$ cat config.mk
export PLATFORM = ihp-sg13g2
export DESIGN_NAME = entry_conv_ctrl
export DESIGN_NICKNAME = d
export VERILOG_FILES = /design/src/rtl/entry_conv_pkg.sv /design/src/rtl/digit_shift_reg.sv /design/src/rtl/entry_conv_ctrl.sv
export SDC_FILE = /design/constraint.sdc
export NUM_CORES = 1
export LEC_CHECK = 0
export ABC_CLOCK_PERIOD_IN_PS = 1300
export BUFFER_PORTS_ARGS = -buffer_cell sg13g2_buf_1
export CAP_MARGIN = 20
export CORE_MARGIN = 20
export CORE_UTILIZATION = 50
export CTS_CLUSTER_DIAMETER = 50
export DETAILED_ROUTE_END_ITERATION = 16
export HOLD_SLACK_MARGIN = 0.06
export PLACE_DENSITY_LB_ADDON = 0.2
export REMOVE_ABC_BUFFERS = 1
export SKIP_LAST_GASP = 1
export SLEW_MARGIN = 20
export SYNTH_ARGS = -nofsm -noshare
export SYNTH_HDL_FRONTEND = slang
export SYNTH_SLANG_ARGS = --single-unit
export TNS_END_PERCENT = 20
$ cat constraint.sdc
create_clock -name clk -period 1.3 [get_ports clk]
set_input_delay 0.13 -clock clk [delete_from_list [all_inputs] [get_ports clk]]
set_output_delay 0.13 -clock clk [all_outputs]
set_load 0.005 [all_outputs]
$ cat src/rtl/entry_conv_pkg.sv
// Shared types and constants for the entry/convert/display sequencer.
package entry_conv_pkg;

  typedef enum logic [1:0] {
    ENTRY,
    BUSY,
    SHOW,
    ERR
  } state_t;

  localparam logic MODE_HALF   = 1'b0;
  localparam logic MODE_SINGLE = 1'b1;

  localparam int RES_DIGITS_HALF   = 4;
  localparam int RES_DIGITS_SINGLE = 8;

  function automatic logic [15:0] res_mask(input logic m);
    res_mask = (m == MODE_SINGLE) ? 16'h00FF : 16'h000F;
  endfunction

endpackage

$ cat src/rtl/digit_shift_reg.sv
// Hex-digit entry register: left shift with saturation, single-digit load, clear.
module digit_shift_reg #(
  parameter int DIGITS = 8
) (
  input  logic                clk,
  input  logic                i_reset,
  input  logic                i_clr,
  input  logic                i_shift,
  input  logic                i_load,
  input  logic [3:0]          i_digit,
  output logic [4*DIGITS-1:0] o_num,
  output logic [DIGITS-1:0]   o_msk,
  output logic [4*DIGITS-1:0] o_num_nxt,
  output logic [DIGITS-1:0]   o_msk_nxt
);

  logic [4*DIGITS-1:0] r_num;
  logic [DIGITS-1:0]   r_msk;
  logic                w_full;

  assign w_full = &r_msk;
  assign o_num  = r_num;
  assign o_msk  = r_msk;

  // Next value is exported so the owner can register a copy in lockstep.
  always_comb begin
    o_num_nxt = r_num;
    o_msk_nxt = r_msk;
    if (i_clr) begin
      o_num_nxt = '0;
      o_msk_nxt = '0;
    end else if (i_load) begin
      o_num_nxt = {{(4*DIGITS-4){1'b0}}, i_digit};
      o_msk_nxt = DIGITS'(1);
    end else if (i_shift && !w_full) begin
      o_num_nxt = {r_num[4*DIGITS-5:0], i_digit};
      o_msk_nxt = {r_msk[DIGITS-2:0], 1'b1};
    end
  end

  always_ff @(posedge clk) begin
    if (i_reset) begin
      r_num <= '0;
      r_msk <= '0;
    end else begin
      r_num <= o_num_nxt;
      r_msk <= o_msk_nxt;
    end
  end

endmodule

$ cat src/rtl/entry_conv_ctrl.sv
// Entry/convert/display sequencer between buttons, IEEE754 converter
// and 7-segment controller.
module entry_conv_ctrl #(
  parameter int DIGITS  = 8,
  parameter int TIMEOUT = 1024
) (
  input  logic                clk,
  input  logic                reset,
  input  logic                clear,
  input  logic                enter,
  input  logic [3:0]          digit,
  input  logic                confirm,
  input  logic                mode,
  output logic [4*DIGITS-1:0] conv_data,
  output logic                conv_mode,
  output logic                conv_start,
  output logic                conv_reset,
  input  logic                conv_done,
  input  logic                conv_error,
  input  logic [31:0]         conv_result,
  output logic [4*DIGITS-1:0] show,
  output logic [DIGITS-1:0]   mask,
  output logic                error,
  output logic                busy
);

  import entry_conv_pkg::*;

  localparam int NW = 4 * DIGITS;
  localparam int CW = $clog2(TIMEOUT);
  localparam logic [CW-1:0] CNT_LAST = CW'(TIMEOUT - 1);

  if (DIGITS < 8 || DIGITS > 16) begin : g_bad_digits
    $error("entry_conv_ctrl: DIGITS must be in 8..16");
  end
  if (TIMEOUT < 2) begin : g_bad_timeout
    $error("entry_conv_ctrl: TIMEOUT must be >= 2");
  end

  state_t        r_state;
  logic [CW-1:0] r_cnt;

  logic [NW-1:0]     w_num;
  logic [NW-1:0]     w_num_nxt;
  logic [DIGITS-1:0] w_msk;
  logic [DIGITS-1:0] w_msk_nxt;
  logic              w_shift;
  logic              w_load;
  logic              w_go;
  logic [NW-1:0]     w_res_show;
  logic [15:0]       w_res_m16;
  logic [DIGITS-1:0] w_res_mask;

  assign w_shift = enter & ~clear & (r_state == ENTRY);
  assign w_load  = enter & ~clear & (r_state == SHOW);
  // Enter wins over a simultaneous confirm.
  assign w_go    = confirm & ~enter & ~clear
                 & (r_state == ENTRY) & (|w_msk);

  assign w_res_show = (conv_mode == MODE_SINGLE)
                    ? NW'(conv_result)
                    : NW'(conv_result[15:0]);
  assign w_res_m16  = res_mask(conv_mode);
  assign w_res_mask = w_res_m16[DIGITS-1:0];

  assign conv_data = w_num;

  digit_shift_reg #(.DIGITS(DIGITS)) u_dsr (
    .clk       (clk),
    .i_reset   (reset),
    .i_clr     (clear),
    .i_shift   (w_shift),
    .i_load    (w_load),
    .i_digit   (digit),
    .o_num     (w_num),
    .o_msk     (w_msk),
    .o_num_nxt (w_num_nxt),
    .o_msk_nxt (w_msk_nxt)
  );

  always_ff @(posedge clk) begin
    if (reset) begin
      r_state    <= ENTRY;
      r_cnt      <= '0;
      conv_mode  <= 1'b0;
      conv_start <= 1'b0;
      conv_reset <= 1'b0;
      show       <= '0;
      mask       <= '0;
      error      <= 1'b0;
      busy       <= 1'b0;
    end else begin
      conv_start <= 1'b0;
      conv_reset <= 1'b0;
      if (clear) begin
        r_state    <= ENTRY;
        r_cnt      <= '0;
        conv_reset <= 1'b1;
        show       <= '0;
        mask       <= '0;
        error      <= 1'b0;
        busy       <= 1'b0;
      end else begin
        unique case (r_state)
          ENTRY: begin
            show <= w_num_nxt;
            mask <= w_msk_nxt;
            if (w_go) begin
              r_state    <= BUSY;
              r_cnt      <= '0;
              conv_mode  <= mode;
              conv_start <= 1'b1;
              busy       <= 1'b1;
            end
          end
          BUSY: begin
            // A done in the timeout cycle still counts as done.
            if (conv_done && !conv_error) begin
              r_state <= SHOW;
              r_cnt   <= '0;
              busy    <= 1'b0;
              show    <= w_res_show;
              mask    <= w_res_mask;
            end else if (conv_done) begin
              r_state <= ERR;
              r_cnt   <= '0;
              busy    <= 1'b0;
              error   <= 1'b1;
              show    <= '0;
              mask    <= '0;
            end else if (r_cnt == CNT_LAST) begin
              r_state    <= ERR;
              r_cnt      <= '0;
              busy       <= 1'b0;
              error      <= 1'b1;
              show       <= '0;
              mask       <= '0;
              conv_reset <= 1'b1;
            end else begin
              r_cnt <= r_cnt + CW'(1);
            end
          end
          SHOW: begin
            if (enter) begin
              r_state <= ENTRY;
              show    <= w_num_nxt;
              mask    <= w_msk_nxt;
            end
          end
          ERR: begin
            error <= 1'b1;
          end
          default: r_state <= ENTRY;
        endcase
      end
    end
  end

endmodule

==> flow_summary.ini, run 1 <==
[synth]
syn_avg_cell_area_um2 = 16.6
yosysSeqAreaShare_pct = 50.1
synth_area_um2 = 9490
synth_warnings = 1
synth_area_leaders = dfrbpq_1 (50%), a21oi_1 (10%), nand2_1 (5.1%)
ys_seq_elements = 97
synth.top_cell.area_share_pct = 50.1
yosys.area.top_type = dfrbpq_1
synth_cells = 573
yosysUniqueCellTypes = 30

[global_route]
grt_use_total_pct = 9.40
grt_pass1_vias = 5208
grt_pass1_wl_um = 34400
grt_max_degree = 17
antenna_found_initial = 0
overflow = 0

[pwr]
p_clk_share_pct = 28.7
swShare_pct = 16.1
ir_drop_v = 0.00881
power.total_uw = 6140
p_switching_uw = 988
power_density_nw_per_um2 = 495
p_int_uw = 5150
p_seq_share_pct = 66.1
leakage_uw = 0.420
p_comb_share_pct = 5.2

[timing]
skew_ns = 0.00350
clock.fmax_ghz = 0.764
worst_pin_slew_ns = 0.300
max_slew_margin_pct = 88.0
fin_crit_ns = 1.31
rsz0062_at_grt = yes
drv_fanout = 1
hold_slack_ns = 0.0771
setup_slack_ns = -0.00892
setup_violations = 1
hold_viol_final = 0
slew_viol_final = 0
final.period_utilization_pct = 101

[clock_network]
cts_buffers = 17
h-tree-depth = 4
clk-insertion-delay-late_ns = 0.34
cts.reportedPaths.clkPinSlew_ns = 0.04
clock-sinks = 97
clockBufferDepth = 2
cts_tree = done
cts_root_buf = buf_4

[finish]
diodes = 0
regArea_um2 = 4760
multiInputGateArea_um2 = 3860
fill_cells = 920
final_layout_size_suffix_gt1_share_pct = 7.84
fin_nets = 924
final_util_pct = 68.2
syn_to_final_growth_pct = 30.5

[worst_setup_path]
startpoint_type = flop
endpoint_kind = flop
worstPathRequired_ns = 1.52
crit_fanout = 7
cp.arrival_ns = 1.52
path_class = flop to flop

[status]
run_status = finished, violations left
violations = max-fanout violations, negative setup slack

[place]
dp_hpwl_um = 17100
io_buffers = 120
dpl_worst_slack_ns = -0.0428
routabilityCongestion = 0.543

[detailed_routing]
vias = 5137
finalWirelength_um = 22100
wire_per_inst_um = 24.7
viasPerCell = 5.75
drt_iter0_markers = 237
drc = 0
detail-route-antenna-nets = 0
drt-pass1-iter-count = 4

[floorplanning]
nWellTaps = 0
dieArea_um2 = 31600
fp.dieH_um = 178
initial_utilization_pct = 52.3
die_w_um = 178
num_rows = 35
core_um2 = 18200
top_level_ports = 121

[min_path]
hold_class = input port to flop

[run]
drv_cap = 0
critical path: stages, from the launching register on:
cell	delay, ns
dfrbpq_1	0.19
nand4_1	0.14
or3_2	0.21
a221oi_1	0.18
buf_8	0.15
buf_16	0.09
buf_1	0.09
o21ai_1	0.08
a21oi_2	0.07
logic make-up after synthesis:
kind of cell	count (synthesis)	synth area share [%]
compound gates	202	21.8
buf+inv	81	9.29
flops	97	50.1
mux	10	1.91
other cells	1	0.0765
simple gates	182	16.9
Yosys cell counts:
master    instances
a21o_1            9
a21oi_1         105
a21oi_2           7
a221oi_1         29
a22oi_1           2
and2_1            9
and3_1            2
buf_1            25
buf_16            2
buf_2            17
buf_4             8
buf_8            10
dfrbpq_1         97
inv_1            19
mux2_1           10
nand2_1          67
nand2b_1          3
nand3_1           6
nand3b_1          4
nand4_1          31
nor2_1           23
nor2b_1          11
nor3_1            7
nor4_1            8
o21ai_1          50
or2_1             5
or2_2             1
or3_1             3
or3_2             2
tiehi             1
layout by cell type, fill, tap and decap left out:
| cell type | netlist | final |
|---|---|---|
| nand4_1 | 31 | 31 |
| mux2_1 | 10 | 10 |
| nor2_1 | 23 | 23 |
| buf_8 | 10 | 30 |
| nor4_1 | 8 | 8 |
| dfrbpq_2 | 0 | 2 |
| and2_1 | 9 | 8 |
| and3_1 | 2 | 2 |
| tiehi | 1 | 97 |
| a221oi_1 | 29 | 29 |
| buf_16 | 2 | 2 |
| or3_2 | 2 | 2 |
| nand2_1 | 67 | 67 |
| a21o_1 | 9 | 9 |
| dfrbpq_1 | 97 | 95 |
| nor2b_1 | 11 | 11 |
| nand2b_1 | 3 | 3 |
| a22oi_1 | 2 | 2 |
| a21oi_2 | 7 | 8 |
| or2_1 | 5 | 5 |
| and2_2 | 0 | 1 |
| buf_1 | 25 | 186 |
| o21ai_1 | 50 | 50 |
| dlygate4sd3_1 | 0 | 29 |
| nand3b_1 | 4 | 4 |
| buf_2 | 17 | 15 |
| nor3_1 | 7 | 7 |
| or2_2 | 1 | 1 |
| nand3_1 | 6 | 6 |
| inv_1 | 19 | 34 |
| or3_1 | 3 | 3 |
| buf_4 | 8 | 9 |
| a21oi_1 | 105 | 104 |
power groups by stage:
| stage | Clock (µW) | Combinational, µW | Sequential (µW) |
|---|---|---|---|
| CTS | 1790 | 308 | 4050 |
| floorplan | 0 | 131 | 4100 |
| finish | 1760 | 320 | 4050 |
| detailed placement | 0 | 253 | 4100 |
| global placement | 0 | 247 | 4100 |
| global route | 1900 | 352 | 4050 |
path summary, 6_finish.rpt:
check	from	to	slack [ns]	cells after the start
worst max-delay path	r_cnt[3]	show[30]	-0.009	8
worst min-delay path	conv_result[7]	show[7]	0.08	3
worst max register to register	r_cnt[3]	show[30]	-0.009	8
worst min register to register	error	error	0.31	2
registers in the layout (all words and copies together) (netlist names):
name,cells
show,32
u_dsr.o_num,32
r_cnt,10
mask,8
u_dsr.o_msk,8
r_state,2
busy,1
conv_mode,1
conv_reset,1
conv_start,1
error,1
metal layers:
| metal | routed length [µm] | up-vias | part of all wire (%) | GRT usage [%] |
|---|---|---|---|---|
| Metal5 | 0 | - | 0 | 0 |
| Metal3 | 9840 | 134 | 45 | 14.7 |
| Metal4 | 667 | 0 | 3.0 | 0.130 |
| Metal1 | - | 2655 | - | - |
| Metal2 | 11600 | 2348 | 52 | 23.9 |
what timing repair did:
| item | CTS | global route |
|---|---|---|
| hold buffers | 29 | 0 |
| resized for setup | 3 | 11 |
| pin swaps | 3 | 4 |
| endpoints found under the hold margin | 29 | 0 |
| setup buffers | 1 | 2 |
| endpoints found under the setup margin | 30 | 69 |
metrics by stage:
step           setup TNS (ns)  area [µm²]  instances
6_report             -0.00892       12400        893
5_1_grt                 -3.05       12400        893
4_1_cts                -0.105       12300        891
3_5_place_dp           -0.104       11300        829
3_3_place_gp         -0.00324       11300        829
2_1_floorplan         -128.84        9410        607
area by class of cell:
class	count	share of cell area, %
Clock inverter	15	0.659
Inverter	19	0.835
Timing Repair Buffer	254	20.1
Tie cell	97	5.68
Sequential cell	97	38.4
Clock buffer	17	3.16
Multi-Input combinational cell	394	31.1
No activity file was read; power rests on OpenSTA's default activity.
==> run 2, diff against run 1 <==
--- a/config.mk
+++ b/config.mk
@@ -5,11 +5,11 @@
 export SDC_FILE = /design/constraint.sdc
 export NUM_CORES = 1
 export LEC_CHECK = 0
-export ABC_CLOCK_PERIOD_IN_PS = 1300
 export BUFFER_PORTS_ARGS = -buffer_cell sg13g2_buf_1
 export CAP_MARGIN = 20
 export CORE_MARGIN = 20
-export CORE_UTILIZATION = 50
+export CORE_UTILIZATION = 51
+export CTS_BUF_LIST = sg13g2_buf_4 sg13g2_buf_8
 export CTS_CLUSTER_DIAMETER = 50
 export DETAILED_ROUTE_END_ITERATION = 16
 export HOLD_SLACK_MARGIN = 0.06
==> flow_summary.ini, run 2 (synthesis results as in run 1) <==
[status]
run_status = finished, violations left
violations = max-fanout violations, negative setup slack

[min_path]
hold_path_end = show[16]
hold_depth = 3
hold_start = conv_result[16]
hold_class = input port to flop

[detailed_routing]
metal3_length_um = 9780
wire_per_inst_um = 24.5
viasPerCell = 5.72
detail-route-antenna-nets = 0
drt_iter0_markers = 260
finalWirelength_um = 22400
wl_metal2_um = 11800
drc = 0
wl_metal4_um = 834
drt-pass1-iter-count = 5
vias = 5236

[finish]
diodes = 0
syn_to_final_growth_pct = 32.4
fin_cells = 916
final_util_pct = 69.9
mostFrequentLayoutCells = buf_1 (191), a21oi_1 (105), tiehi (97)
fin_nets = 947
stdcell_area_um2 = 12600
final_common_cell = buf_1
fill_cells = 884
final_layout_size_suffix_gt1_share_pct = 9.17

[global_route]
overflow = 0
grt_pass1_wl_um = 34800
grt_use_total_pct = 9.66
grt_pass1_vias = 5316
antenna_found_initial = 0
grt_max_degree = 17

[worst_setup_path]
startpoint_type = flop
r2r_end = show[12]
crit_family = simple AND/OR/NAND/NOR gates
path_class = flop to flop
worstPathRequired_ns = 1.52
path_cells = nand4_1, or3_2, a221oi_1, buf_2, buf_8, buf_1, o21ai_1, a21oi_1
r2r_start = r_cnt[3]
r2r_slack_ns = -0.02
cpPeakStageDelay_ns = 0.20
endpoint_kind = flop
slowest_stage = or3_2
cp.arrival_ns = 1.54
crit_fanout = 8
rr_worst_depth = 8
critPathBufInv = 3

[place]
dp_hpwl_um = 17300
io_buffers = 120
routabilityCongestion = 0.562
dp.cells = 833
placed_area_um2 = 11300

[clock_network]
h-tree-depth = 4
clockBufferDepth = 2
clk-insertion-delay-late_ns = 0.34
cts_root_buf = buf_4
cts_buffers = 17
cts_tree = done
cts.reportedPaths.clkPinSlew_ns = 0.04
clock-sinks = 97

[floorplanning]
fp.dieH_um = 176
initial_utilization_pct = 52.8
core_um2 = 18000
top_level_ports = 121
die_w_um = 176
nWellTaps = 0
dieArea_um2 = 31100
num_rows = 35

[run]
drv_cap = 0

[timing]
hold_viol_final = 0
setup_violations = 4
rsz0062_at_grt = yes
skew_ns = 0.00717
clock.fmax_ghz = 0.758
max_slew_margin_pct = 86.0
setup_slack_ns = -0.0190
worst_pin_slew_ns = 0.352
fin_crit_ns = 1.32
drv_fanout = 1
final.period_utilization_pct = 101
slew_viol_final = 0

[pwr]
ir_drop_v = 0.0112
power.total_uw = 6150
power_density_nw_per_um2 = 489
leakage_uw = 0.406
==> run 2: repair_timing <==
item | in CTS | in global routing
resized for setup | 7 | 17
pin swaps | 3 | 7
setup buffers | 7 | 11
hold buffers | 33 | 0
hold endpoints to repair | 33 | 0
setup endpoints to repair | 38 | 78
==> run 2: per-stage QoR <==
stage | TNS [ns] | setup slack (ns) | hold slack (ns)
finish | -0.0288 | -0.0190 | 0.0918
floorplan | -128.84 | -2.34 | 0.183
global placement | -0.00233 | -0.00148 | 0.278
CTS | -0.678 | -0.0397 | 0.0708
detailed placement | -0.597 | -0.0591 | 0.300
global route | -2.73 | -0.0990 | 0.0845
==> run 2: worst min-delay path, cell delays in order <==
cell and delay [ns]:
buf_1 0.07, a221oi_1 0.09, a21oi_1 0.08
==> run 2: final cells by class <==
| type | count | area [µm²] | area share (%) |
|---|---|---|---|
| Sequential cell | 97 | 4760 | 37.9 |
| Multi-Input combinational cell | 394 | 3860 | 30.7 |
| Timing Repair Buffer | 277 | 2670 | 21.3 |
| Tie cell | 97 | 704 | 5.60 |
| Clock buffer | 17 | 392 | 3.12 |
| Inverter | 19 | 103 | 0.823 |
| Clock inverter | 15 | 81.6 | 0.650 |
==> run 2: how the worst max path moves through the flow <==
stage                   from        to  slack (ns)  cells past startpoint
global placement    r_cnt[6]   show[3]      -0.001                      7
global route        r_cnt[6]  show[26]        -0.1                      8
floorplan           r_cnt[0]   mask[6]       -2.34                      5
finish              r_cnt[3]  show[12]       -0.02                      8
CTS                 r_cnt[3]  show[17]       -0.04                      8
detailed placement  r_cnt[6]   show[1]       -0.06                      7
==> run 2: power breakdown <==
group          switching, µW  internal (µW)
clock                    793            965
sequential              6.38           4050
combinational            189            148
total                    988           5160
==> run 2: metal layers <==
layer	up-vias	part of all wire [%]	GRT usage, %
Metal2	2360	53	24.9
Metal3	156	44	14.9
Metal5	-	0.12	0
Metal4	10	3.7	0
Metal1	2710	-	-
